## src/rtl/matrix_row_scanner_pkg.sv

```systemverilog
// Shared definitions for the 7x5 dot-matrix row scanner: geometry, FSM encoding and glyph presets.
package matrix_row_scanner_pkg;

    localparam int NUM_ROWS = 7;
    localparam int NUM_COLS = 5;

    typedef enum logic [1:0] {
        IDLE  = 2'd0,
        DRIVE = 2'd1,
        BLANK = 2'd2
    } state_t;

    // Glyph presets indexed [symbol][row]; bit 4 is the leftmost column.
    localparam logic [NUM_COLS-1:0] FONT [4][NUM_ROWS] = '{
        '{5'b01110, 5'b10001, 5'b10001, 5'b01111, 5'b00001, 5'b01111, 5'b01110},
        '{5'b00100, 5'b01100, 5'b00100, 5'b00100, 5'b00100, 5'b00100, 5'b01110},
        '{5'b11110, 5'b10001, 5'b10001, 5'b11110, 5'b10100, 5'b11010, 5'b10001},
        '{5'b11111, 5'b00001, 5'b00010, 5'b00100, 5'b01000, 5'b10000, 5'b11111}
    };

    function automatic int max3(input int a, input int b, input int c);
        int m;
        m = (a > b) ? a : b;
        return (m > c) ? m : c;
    endfunction

    function automatic logic [NUM_COLS-1:0] row_preset(input logic [1:0] sym, input int r);
        return FONT[sym][r];
    endfunction

endpackage

```

## src/rtl/matrix_row_scanner_preset_rom.sv

```systemverilog
// Combinational glyph lookup: one preset block per row, selected by row index.
module matrix_preset_rom
    import matrix_row_scanner_pkg::*;
(
    input  logic [1:0]          sym,
    input  logic [2:0]          row_idx,
    output logic [NUM_COLS-1:0] cols
);

    logic [NUM_COLS-1:0] row_cols [NUM_ROWS];

    for (genvar r = 0; r < NUM_ROWS; r++) begin : g_row
        assign row_cols[r] = row_preset(sym, r);
    end

    // Index 7 has no row behind it and reads as dark.
    always_comb begin
        cols = '0;
        for (int r = 0; r < NUM_ROWS; r++) begin
            if (row_idx == 3'(r)) cols = row_cols[r];
        end
    end

endmodule

```

## src/rtl/matrix_row_scanner.sv

```systemverilog
// Row-sequencing FSM for the 7x5 matrix: drives one row at a time with optional blanking gaps.
module matrix_row_scanner
    import matrix_row_scanner_pkg::*;
#(
    parameter int CLK_DIV   = 16,
    parameter int BLANK_CYC = 2
) (
    input  logic                clk,
    input  logic                rst,
    input  logic                en,
    input  logic [1:0]          HH,
    output logic [NUM_ROWS-1:0] row,
    output logic [NUM_COLS-1:0] cl,
    output logic                frame_done,
    output logic                busy,
    output state_t              dbg_state
);

    localparam int CNT_W = $clog2(max3(CLK_DIV, BLANK_CYC, 2));
    localparam logic [CNT_W-1:0] DRIVE_LAST = CNT_W'(CLK_DIV - 1);
    localparam logic [CNT_W-1:0] BLANK_LAST = CNT_W'((BLANK_CYC > 0) ? BLANK_CYC - 1 : 0);

    state_t           state;
    logic [2:0]       row_idx;
    logic [CNT_W-1:0] cnt;
    logic [1:0]       sym_q;

    logic             wrap;
    logic             advance;
    logic [2:0]       load_idx;
    logic [1:0]       load_sym;
    logic [NUM_COLS-1:0] load_cols;

    // load_idx/load_sym describe the row about to be driven, either at scan start or on advance.
    always_comb begin
        wrap     = (row_idx == 3'(NUM_ROWS - 1));
        advance  = 1'b0;
        if (state == DRIVE && cnt == DRIVE_LAST && BLANK_CYC == 0) advance = 1'b1;
        if (state == BLANK && cnt == BLANK_LAST) advance = 1'b1;
        load_idx = 3'd0;
        load_sym = HH;
        if (state != IDLE) begin
            load_idx = wrap ? 3'd0 : row_idx + 3'd1;
            load_sym = wrap ? HH : sym_q;
        end
    end

    matrix_preset_rom u_rom (
        .sym     (load_sym),
        .row_idx (load_idx),
        .cols    (load_cols)
    );

    always_ff @(posedge clk) begin
        if (rst) begin
            state      <= IDLE;
            row_idx    <= '0;
            cnt        <= '0;
            sym_q      <= 2'b00;
            row        <= '0;
            cl         <= '0;
            frame_done <= 1'b0;
        end else if (!en) begin
            state      <= IDLE;
            row_idx    <= '0;
            cnt        <= '0;
            row        <= '0;
            cl         <= '0;
            frame_done <= 1'b0;
        end else if (advance) begin
            state      <= DRIVE;
            row_idx    <= load_idx;
            sym_q      <= load_sym;
            cnt        <= '0;
            row        <= NUM_ROWS'(1) << load_idx;
            cl         <= load_cols;
            frame_done <= wrap;
        end else begin
            frame_done <= 1'b0;
            case (state)
                IDLE: begin
                    state   <= DRIVE;
                    row_idx <= '0;
                    cnt     <= '0;
                    sym_q   <= load_sym;
                    row     <= NUM_ROWS'(1);
                    cl      <= load_cols;
                end
                DRIVE: begin
                    if (cnt == DRIVE_LAST) begin
                        state <= BLANK;
                        cnt   <= '0;
                        row   <= '0;
                        cl    <= '0;
                    end else begin
                        cnt <= cnt + CNT_W'(1);
                    end
                end
                BLANK: cnt <= cnt + CNT_W'(1);
                default: begin
                    state   <= IDLE;
                    row_idx <= '0;
                    cnt     <= '0;
                    row     <= '0;
                    cl      <= '0;
                end
            endcase
        end
    end

    assign busy      = (state != IDLE);
    assign dbg_state = state;

endmodule

```

## config.mk

```make
export PLATFORM = ihp-sg13g2
export DESIGN_NAME = matrix_row_scanner
export DESIGN_NICKNAME = d
export VERILOG_FILES = /design/src/rtl/matrix_row_scanner_pkg.sv /design/src/rtl/matrix_row_scanner_preset_rom.sv /design/src/rtl/matrix_row_scanner.sv
export SDC_FILE = /design/constraint.sdc
export NUM_CORES = 1
export LEC_CHECK = 0
export ABC_CLOCK_PERIOD_IN_PS = 1600
export BUFFER_PORTS_ARGS = -buffer_cell sg13g2_buf_2
export CAP_MARGIN = 10
export CORE_ASPECT_RATIO = 1.75
export CORE_MARGIN = 22
export CORE_UTILIZATION = 35
export CTS_CLUSTER_DIAMETER = 40
export CTS_CLUSTER_SIZE = 6
export DETAILED_ROUTE_END_ITERATION = 16
export GPL_ROUTABILITY_DRIVEN = 0
export PLACE_DENSITY = 0.63
export SYNTH_ARGS = -nofsm -noshare
export SYNTH_HDL_FRONTEND = slang
export SYNTH_SLANG_ARGS = --single-unit
```

## constraint.sdc

```tcl
create_clock -name clk -period 1.6 [get_ports clk]
set_input_delay 0.24 -clock clk [delete_from_list [all_inputs] [get_ports clk]]
set_output_delay 0.24 -clock clk [all_outputs]
set_load 0.05 [all_outputs]
```

* Word-level counts from Yosys, hierarchy flattened
Cells that the tools add are included.
** Word-level totals
- Flip-flop bits (word level) :: 24
- Bits of input ports :: 5
- Output and inout bits :: 16
- Word-level logic and storage cells :: 73
** Operators by class
- $add $sub $neg :: 2
- $lt $le $gt $ge :: 1
- Eq/ne operators :: 15
- Shift operators :: 1
- Multiplexer cells :: 30
- Bitwise gates (word level) :: 4
- Reduce and logical (&&, ||, !) cells :: 12
** Operators with widths (count)
- binary-select mux 35 bit (select 2 bit) :: 1
- 2-to-1 mux 35 bit :: 2
- 2-to-1 mux 5 bit :: 9
- one-hot mux 7 bit (3 select lines) :: 1
- one-hot mux 5 bit (3 select lines) :: 1
- 2-to-1 mux 7 bit :: 2
- equality test 3 bit, second input constant :: 4
- 2-to-1 mux 3 bit :: 4
- 2-to-1 mux 2 bit :: 5
- one-hot mux 4 bit (2 select lines) :: 1
- << shifter 1 x 3 -> 7 bit, first input constant :: 1
- equality test 3 x 2 -> 1 bit, second input constant :: 2
- one-hot mux 2 bit (3 select lines) :: 1
- AND reduction 2 bit :: 3
- OR reduction 3 bit :: 2
- adder 4 x 1 -> 4 bit, second input constant :: 1
- equality test 4 x 1 -> 1 bit, second input constant :: 1
- equality test 4 bit, second input constant :: 1
- 2-to-1 mux 4 bit :: 1
- != test 2 x 1 -> 1 bit, second input constant :: 2
- nonzero test 2 bit :: 2
- OR reduction 2 bit :: 2
- adder 3 x 1 -> 3 bit, second input constant :: 1
- equality test 3 x 1 -> 1 bit, second input constant :: 1
- 11 further kinds :: 14

* Longest topological paths before layout
Gate-level depths: netlist (run 1).
- Depth in word-level cells :: 16
- Mapped depth :: 8
- Gate-level depth less buffers :: 7

* Modules after synthesis
A second synthesis (run 1) with hierarchy kept.
** Unflattened totals
- Cells, all modules :: 176
- Area, all modules :: 2636.1 um^2
** Modules (own cells, without submodules)
- matrix_row_scanner :: times used 1, cells each 129, area each 2113.6 um^2, seq. area each 1175.7 um^2
- matrix_preset_rom :: times used 1, cells each 47, area each 522.5 um^2, seq. area each 0.0 um^2

* Worst setup path before layout (run 1)
OpenSTA, ideal clock, no wires.
- Path type :: register -> register
- From :: reg state[0], in the netlist dbg_state[0]
- To :: reg cl[4]
- Setup time :: 0.118 ns
- Arrival :: 1.335 ns
- Data required time :: 1.482 ns
- Path slack :: 0.147 ns
- Cell stages (with the launch flop) :: 9
- Path buffers :: 1
- Clock period less this slack :: 1.453 ns
- Path through :: dfrbpq_1 -> nor2_1 -> inv_1 -> buf_1 -> nand3_1 -> o21ai_1 -> a22oi_1 -> o21ai_1 -> and2_1
** Between the ends
- Longest elaborated chain between the ends :: 15
- Elaborated cells on any way between the ends :: 31
- Those cells by class :: eq/ne: 10; mux: 15; bitwise: 1; reduce/logical: 5
** RTL lines
- start, declared :: line matrix_row_scanner.sv:23 : state_t state;
- start signal, assigned :: line matrix_row_scanner.sv:56 : state <= IDLE;
- start signal, assigned :: line matrix_row_scanner.sv:64 : state <= IDLE;
- start signal, assigned :: line matrix_row_scanner.sv:71 : state <= DRIVE;
- nonzero test 2 bit (*)
- via busy :: line matrix_row_scanner.sv:15 : output logic busy,
- 2-to-1 mux 2 bit :: line matrix_row_scanner.sv:42 : if (state != IDLE) begin
- NOT 2 -> 3 bit (implied by the code) :: line matrix_row_scanner_pkg.sv:28 : return FONT[sym][r];
- binary-select mux 35 bit (select 2 bit) :: line matrix_row_scanner_pkg.sv:28
- 2-to-1 mux 35 bit (implied by the code) (2 in series) :: line matrix_row_scanner_pkg.sv:28
- 2-to-1 mux 5 bit (6 in series) :: line matrix_row_scanner_preset_rom.sv:20 : if (row_idx == 3'(r)) cols = row_cols[r];
- 2-to-1 mux 5 bit (*) :: line matrix_row_scanner_preset_rom.sv:20
- one-hot mux 5 bit (3 select lines) :: line matrix_row_scanner.sv:80 : case (state)
- 2-to-1 mux 5 bit (*) :: line matrix_row_scanner.sv:70 : end else if (advance) begin
- end signal, assigned :: line matrix_row_scanner.sv:76 : cl <= load_cols;
- end signal, assigned :: line matrix_row_scanner.sv:87 : cl <= load_cols;
- end, declared :: line matrix_row_scanner.sv:13 : output logic [NUM_COLS-1:0] cl,
The timed path passes the listed nets; every way through them passes the cells marked *. The select of a mux whose other input is x is not followed.
A chain may end at the register's enable or synchronous reset.

* Worst setup path after layout (run 1)
- From :: reg row_idx[1]
- To :: reg cl[0]
** Between the ends
- Longest elaborated chain between the ends :: 16
- Elaborated cells on any way between the ends :: 26
- Those cells by class :: add/sub: 1; eq/ne: 7; mux: 16; bitwise: 1; reduce/logical: 1
** RTL lines
- start, declared :: line matrix_row_scanner.sv:24 : logic [2:0] row_idx;
- start signal, assigned :: line matrix_row_scanner.sv:72 : row_idx <= load_idx;
- equality test 3 bit :: line matrix_row_scanner.sv:36 : wrap = (row_idx == 3'(NUM_ROWS - 1));
- 2-to-1 mux 2 bit :: line matrix_row_scanner.sv:44 : load_sym = wrap ? HH : sym_q;
- 2-to-1 mux 2 bit :: line matrix_row_scanner.sv:42
- NOT 2 -> 3 bit (implied by the code) :: line matrix_row_scanner_pkg.sv:28
- binary-select mux 35 bit (select 2 bit) :: line matrix_row_scanner_pkg.sv:28
- 2-to-1 mux 35 bit (implied by the code) (2 in series) :: line matrix_row_scanner_pkg.sv:28
- 2-to-1 mux 5 bit (6 in series) :: line matrix_row_scanner_preset_rom.sv:20
- 2-to-1 mux 5 bit (*) :: line matrix_row_scanner_preset_rom.sv:20
- one-hot mux 5 bit (3 select lines) :: line matrix_row_scanner.sv:80
- 2-to-1 mux 5 bit (*) :: line matrix_row_scanner.sv:70
Every way passes the cells marked *; elsewhere a longest branch is shown, timed or not. The select of a mux whose other input is x is not followed.

==> results.py, run 1 <==
metrics = {
    "die": {
        "coreArea_um2": 7870,
        "placementRows": 31,
        "initial_core_util": 0.355,
        "die_h_um": 162,
        "io_pins": 21,
        "tapCellCount": 0,
        "die_w_um": 112,
        "dieArea_um2": 18100,
    },
    "clock_tree": {
        "root_buffer": "buf_4",
        "clock_latency_ps": 190,
        "postCtsHoldBufs": 0,
        "cts_made_buffers": 5,
        "post_cts_resized": 0,
        "clkTransAtPathRegs_ps": 40,
        "cts_tree": "built",
        "cts_setup_buffers": 0,
        "ctsLongestPathBuffers": 2,
        "htree_num_levels": 2,
        "clock-sinks": 24,
    },
    "power_and_ir_drop": {
        "power.density_nw_per_um2": 368,
        "power_mw": 1.18,
        "power.leakage_nw": 299,
        "ir_worst_vdd_mv": 4.23,
    },
    "sta": {
        "finalCritPeriodShare": 0.824,
        "min_period_ps": 1320,
        "fanout_violations": 0,
        "setup_viol": 0,
        "max_clock_freq_mhz": 758,
        "report.final.slew_viol_count": 0,
        "finalHoldViolations": 0,
        "skew_ps": 4.54,
        "finalSetupTns_ps": 0,
        "slew-limit-headroom": 0.861,
        "worst_slew_pin_slew_ps": 349,
        "rsz0062_at_grt": "no",
    },
    "layout": {
        "utilization": 0.407,
        "nFillCells": 526,
        "fin_nets": 254,
        "area_growth_pct": 14.6,
        "antenna_cells": 0,
        "drive_gt1_frac": 0.126,
    },
    "critical_path": {
        "slowest_delay_ps": 230,
        "setup.worst_path.start_class": "flip-flop",
        "path_class": "flip-flop to flip-flop",
        "crit_top_cell": "o21ai_1",
        "cp_data_arrival_time_ps": 1380,
        "cp.required_ps": 1660,
        "end_kind": "flip-flop",
        "cp_max_fo": 6,
        "path_cells": "buf_1, buf_1, nand2_1, nor3_1, o21ai_1, o21ai_1, a221oi_1, o21ai_1",
        "cp_slowest_cell": "dfrbpq_1",
    },
    "place": {
        "port_buffers": 20,
        "hpwl_mm": 4.64,
    },
    "grt": {
        "track_usage": 0.0469,
        "overflow": 0,
        "grt_pass1_wl_mm": 9.09,
        "antenna_found_initial": 0,
        "grt_pass1_vias": 1460,
        "grt_max_degree": 9,
    },
    "worst_hold_path": {
        "hold_class": "input pin to flip-flop",
    },
    "synthesis": {
        "syn_area_per_cell_um2": 14.5,
        "yosysSeqAreaShare": 0.420,
        "ys_top_cells_by_area": "dfrbpq_1 (42%), o21ai_1 (7.5%), nand2_1 (5.4%)",
        "synth_most_common_cell": "dfrbpq_1",
        "synth_top_area_frac": 0.420,
        "syn_area_um2": 2800,
        "synthFlopType": "dfrbpq_1",
        "ys_top_cells_by_count": "dfrbpq_1 (24), o21ai_1 (23), nand2_1 (21), nor2_1 (16), a21oi_1 (13)",
        "synth-seq-cells": 24,
        "ys_warn_count": 1,
        "postSynthCellCount": 193,
        "ys_types": 31,
        "yosys.area.top_type": "dfrbpq_1",
    },
    "routing": {
        "drc": 0,
        "drt_iter0_markers": 162,
        "vias": 1526,
        "wl_per_cell_um": 23.1,
        "drt-total-wl_mm": 5.70,
        "viasPerCell": 6.18,
        "dr.pass1.iters": 4,
        "postRouteAntennaNets": 0,
    },
    "run_status": {
        "status": "finished, final reports clean",
    },
    "flow_run": {
        "max_cap_violations": 0,
    },
}
logic make-up (layout without fill, tap and decap cells):
group                  after synthesis  after routing  share of synthesized area
flip-flops                          24             24                      0.420
multiplexers                         6              6                     0.0396
AO/OA/AOI/OAI                       50             50                      0.177
other                                1             24                    0.00259
AND/OR/NAND/NOR                     89             89                      0.282
XOR/XNOR                             2              2                     0.0104
buffers and inverters               21             52                     0.0681
power by group:
group,internal (mW),switching [mW]
Combinational,0.0382,0.0678
Clock,0.115,0.127
Sequential,0.823,0.00806
final cells by class:
type | instances | area (um2) | area share
inverter | 10 | 54.4 | 0.0170
timing repair buffer | 37 | 305 | 0.0951
clock buffer | 5 | 72.6 | 0.0226
sequential | 24 | 1180 | 0.367
tie | 24 | 174 | 0.0543
multi-input combinational | 147 | 1420 | 0.444
critical path, delay by kind of cell (launching register included):
family	cells	cell delay (ps)
AOI/OAI and AO/OA	4	390
and+or+nand+nor	2	220
DFF	1	230
buffers and inverters	2	350
worst paths after layout:
path | slack (ps) | startpoint | cells past startpoint | endpoint
worst max register to register | 280 | row_idx[1]$_SDFFE_PP0P_ | 8 | cl[0]$_SDFFE_PP0P_
worst max-delay path | 280 | row_idx[1]$_SDFFE_PP0P_ | 8 | cl[0]$_SDFFE_PP0P_
worst min-delay path | 180 | rst | 2 | sym_q[0]$_SDFFE_PP0P_
worst min register to register | 300 | row[4]$_SDFFE_PP0P_ | 2 | row[4]$_SDFFE_PP0P_
routing by layer:
| layer | vias to the layer above | global-route usage | wire (um) |
|---|---|---|---|
| Metal1 | 775 | - | - |
| Metal2 | 672 | 0.138 | 3120 |
| Metal3 | 79 | 0.0564 | 1970 |
| Metal4 | 0 | 0.00509 | 614 |
| Metal5 | - | 0 | 0 |
placed cells by master (no fill, tap or decap):
master | Yosys | final
dfrbpq_1 | 24 | 24
nor2_1 | 16 | 16
nor2_2 | 1 | 1
tiehi | 1 | 24
nor3_1 | 11 | 11
inv_1 | 10 | 10
nand4_1 | 3 | 3
nor2b_1 | 11 | 11
xnor2_1 | 1 | 1
nor4_1 | 1 | 1
buf_1 | 7 | 17
a22oi_1 | 8 | 8
nand3_1 | 5 | 5
nand2_2 | 1 | 1
nor4_2 | 1 | 1
or4_1 | 1 | 1
buf_4 | 1 | 5
o21ai_1 | 23 | 23
and2_1 | 4 | 4
a221oi_1 | 3 | 3
buf_2 | 0 | 20
mux2_2 | 1 | 1
nand2b_1 | 9 | 9
nand2_1 | 21 | 21
nand3b_1 | 2 | 2
a21o_1 | 3 | 3
a21oi_1 | 13 | 13
mux2_1 | 5 | 5
xor2_1 | 1 | 1
nand2b_2 | 1 | 1
nor3_2 | 1 | 1
stage by stage:
step,setup slack [ps],instance area [um2],hold WS [ps],cells
floorplan,147,2960,293,216
CTS,288,3210,177,247
detailed placement,308,3130,290,242
finish,282,3210,182,247
global route,150,3210,191,247
global placement,334,3130,281,242
registers in the layout, indices dropped and copies added (netlist names):
name	flops
row	7
cnt	4
cl	5
frame_done	1
dbg_state	2
row_idx	3
sym_q	2
(Power assumes the default switching activity.)
==> run 2: changes to the inputs <==
--- a/config.mk
+++ b/config.mk
@@ -5,7 +5,7 @@
 export SDC_FILE = /design/constraint.sdc
 export NUM_CORES = 1
 export LEC_CHECK = 0
-export ABC_CLOCK_PERIOD_IN_PS = 1600
+export ABC_CLOCK_PERIOD_IN_PS = 1100
 export BUFFER_PORTS_ARGS = -buffer_cell sg13g2_buf_2
 export CAP_MARGIN = 10
 export CORE_ASPECT_RATIO = 1.75
@@ -15,7 +15,7 @@
 export CTS_CLUSTER_SIZE = 6
 export DETAILED_ROUTE_END_ITERATION = 16
 export GPL_ROUTABILITY_DRIVEN = 0
-export PLACE_DENSITY = 0.63
+export PLACE_DENSITY = 0.65
 export SYNTH_ARGS = -nofsm -noshare
 export SYNTH_HDL_FRONTEND = slang
 export SYNTH_SLANG_ARGS = --single-unit
==> constraint.sdc (replaced) <==
create_clock -name clk -period 1.1 [get_ports clk]
set_input_delay 0.165 -clock clk [delete_from_list [all_inputs] [get_ports clk]]
set_output_delay 0.165 -clock clk [all_outputs]
set_load 0.05 [all_outputs]
==> run 2 against run 1 <==
  * Via count rose by 11%
  * Clock power grew 64%
  * The run now ends with negative setup slack unresolved
  * Sequential power up 46%
  * Setup slack got worse by 340 ps
  * Utilization grew 7.7 points
  * Worst hold slack got worse by 74 ps
==> results.py, run 2 (synthesis results as in run 1) <==
metrics = {
    "sta": {
        "min_period_ps": 1160,
        "rsz0062_at_grt": "yes",
        "slew-limit-headroom": 0.924,
        "setup_viol": 11,
        "max_clock_freq_mhz": 860,
        "fanout_violations": 0,
        "timing.final.ws_setup_ps": -62.4,
        "finalHoldViolations": 0,
        "worst_slew_pin_slew_ps": 190,
        "finalSetupTns_ps": -326,
        "finalCritPeriodShare": 1.06,
        "report.final.slew_viol_count": 0,
        "skew_ps": 3.08,
        "hold_slack_ps": 108,
    },
    "routing": {
        "postRouteAntennaNets": 0,
        "vias": 1693,
        "dr.pass1.iters": 4,
        "drt_iter0_markers": 131,
        "viasPerCell": 5.61,
        "wl_per_cell_um": 21.0,
        "drc": 0,
        "drt-total-wl_mm": 6.35,
    },
    "layout": {
        "multi_input_area_um2": 1510,
        "fin_nets": 306,
        "antenna_cells": 0,
        "largest_register_ffs": 7,
        "area_growth_pct": 36.2,
        "final_common_cell": "buf_1",
        "largestRegisters": "row x7, cl x5, cnt x4",
        "register_area_um2": 1180,
        "final_area_um2": 3810,
        "drive_gt1_frac": 0.235,
        "stdcell_count": 302,
        "layout_common_cells": "buf_1 (52), buf_2 (33), tiehi (24), o21ai_1 (23), dfrbpq_1 (22)",
        "regMostFlops": "row",
        "nFillCells": 500,
    },
    "die": {
        "io_pins": 21,
        "initial_core_util": 0.355,
        "placementRows": 31,
        "tapCellCount": 0,
        "die_w_um": 112,
        "die_h_um": 162,
        "dieArea_um2": 18100,
        "coreArea_um2": 7870,
    },
    "flow_run": {
        "max_cap_violations": 0,
    },
    "clock_tree": {
        "htree_num_levels": 2,
        "ctsLongestPathBuffers": 2,
        "clkTransAtPathRegs_ps": 50,
        "clock_latency_ps": 190,
        "clock-sinks": 24,
        "cts_tree": "built",
        "root_buffer": "buf_4",
        "cts_made_buffers": 5,
        "postCtsHoldBufs": 0,
    },
    "critical_path": {
        "r2r.worst_path.cells": 6,
        "r2r_end": "sym_q[0]$_SDFFE_PP0P_",
        "path_depth": 6,
        "path_cells": "nand2b_2, or4_1, nand2_2, nand3_1, mux2_1, nor2b_1",
        "path_buf_inv": 0,
        "crit_family": "simple AND/OR/NAND/NOR gates",
        "setup.worst_path.start_class": "flip-flop",
        "critPathLaunch": "dbg_state[0]$_SDFFE_PP0P_",
        "path_class": "flip-flop to flip-flop",
        "cp_slowest_cell": "or4_1",
        "cp.required_ps": 1180,
        "slowest_delay_ps": 280,
        "cp_max_fo": 4,
        "rrSetupSlack_ps": -60,
        "end_kind": "flip-flop",
        "timing.rr.start": "dbg_state[0]$_SDFFE_PP0P_",
        "cp_data_arrival_time_ps": 1240,
        "crit_path_end": "sym_q[0]$_SDFFE_PP0P_",
    },
    "place": {
        "place_worst_setup_slack_ps": -146,
        "dpl.cell_count": 281,
        "port_buffers": 20,
        "hpwl_mm": 5.06,
        "place_area_um2": 3460,
    },
    "power_and_ir_drop": {
        "ir_worst_vdd_mv": 5.18,
        "power.density_nw_per_um2": 469,
        "power.leakage_nw": 267,
    },
    "grt": {
        "grt_pass1_wl_mm": 9.89,
        "track_usage": 0.0504,
        "grt_max_degree": 9,
        "overflow": 0,
        "antenna_found_initial": 0,
        "grt_pass1_vias": 1555,
    },
    "run_status": {
        "status": "finished with violations",
        "violations": "negative setup slack",
    },
    "worst_hold_path": {
        "hold_class": "input pin to flip-flop",
    },
}
run 2: cell types whose count changed in the layout (fill, tap and decap cells not counted), sizes merged:
cell	previous run	this run
buf	42	97
run 2: power by group:
group          internal (mW)  switching (mW)
logic                 0.0727           0.109
registers               1.20         0.00807
clock network          0.199           0.200
total                   1.47           0.317
run 2: cell type report:
| class | count | share of cell area |
|---|---|---|
| Clock buffer | 8 | 0.0248 |
| Inverter | 10 | 0.0162 |
| Multi-Input combinational cell | 147 | 0.396 |
| Sequential cell | 24 | 0.310 |
| Tie cell | 24 | 0.0457 |
| Timing Repair Buffer | 89 | 0.208 |
run 2: repair_timing:
item                                    4_1_cts  5_1_grt
setup buffers                                 4       11
endpoints found under the hold margin         0        0
resized for setup                            12       20
pin swaps                                     5       10
endpoints found under the setup margin       19       23
cloned                                        0        0
run 2: metal layers:
metal   global-route usage  up-vias  wire [um]
Metal1                   -      883          -
Metal2               0.159      737       3900
Metal3              0.0552       73       1970
Metal4             0.00134        0        479
Metal5                   0        -          0
run 2: how the worst min path moves through the flow:
stage,to,cells past startpoint,start
floorplan,sym_q[0]$_SDFFE_PP0P_,1,rst
global placement,row[6]$_SDFFE_PP0P_,2,row[6]$_SDFFE_PP0P_
detailed placement,row[4]$_SDFFE_PP0P_,2,row[4]$_SDFFE_PP0P_
CTS,sym_q[0]$_SDFFE_PP0P_,2,rst
global route,sym_q[1]$_SDFFE_PP0P_,2,rst
finish,sym_q[1]$_SDFFE_PP0P_,2,rst
run 2: stage by stage:
| stage | power, mW | utilization |
|---|---|---|
| floorplan | 1.34 | - |
| global placement | 1.39 | 0.440 |
| detailed placement | 1.39 | 0.440 |
| CTS | 1.79 | 0.465 |
| global route | 1.86 | 0.484 |
| finish | 1.79 | 0.484 |
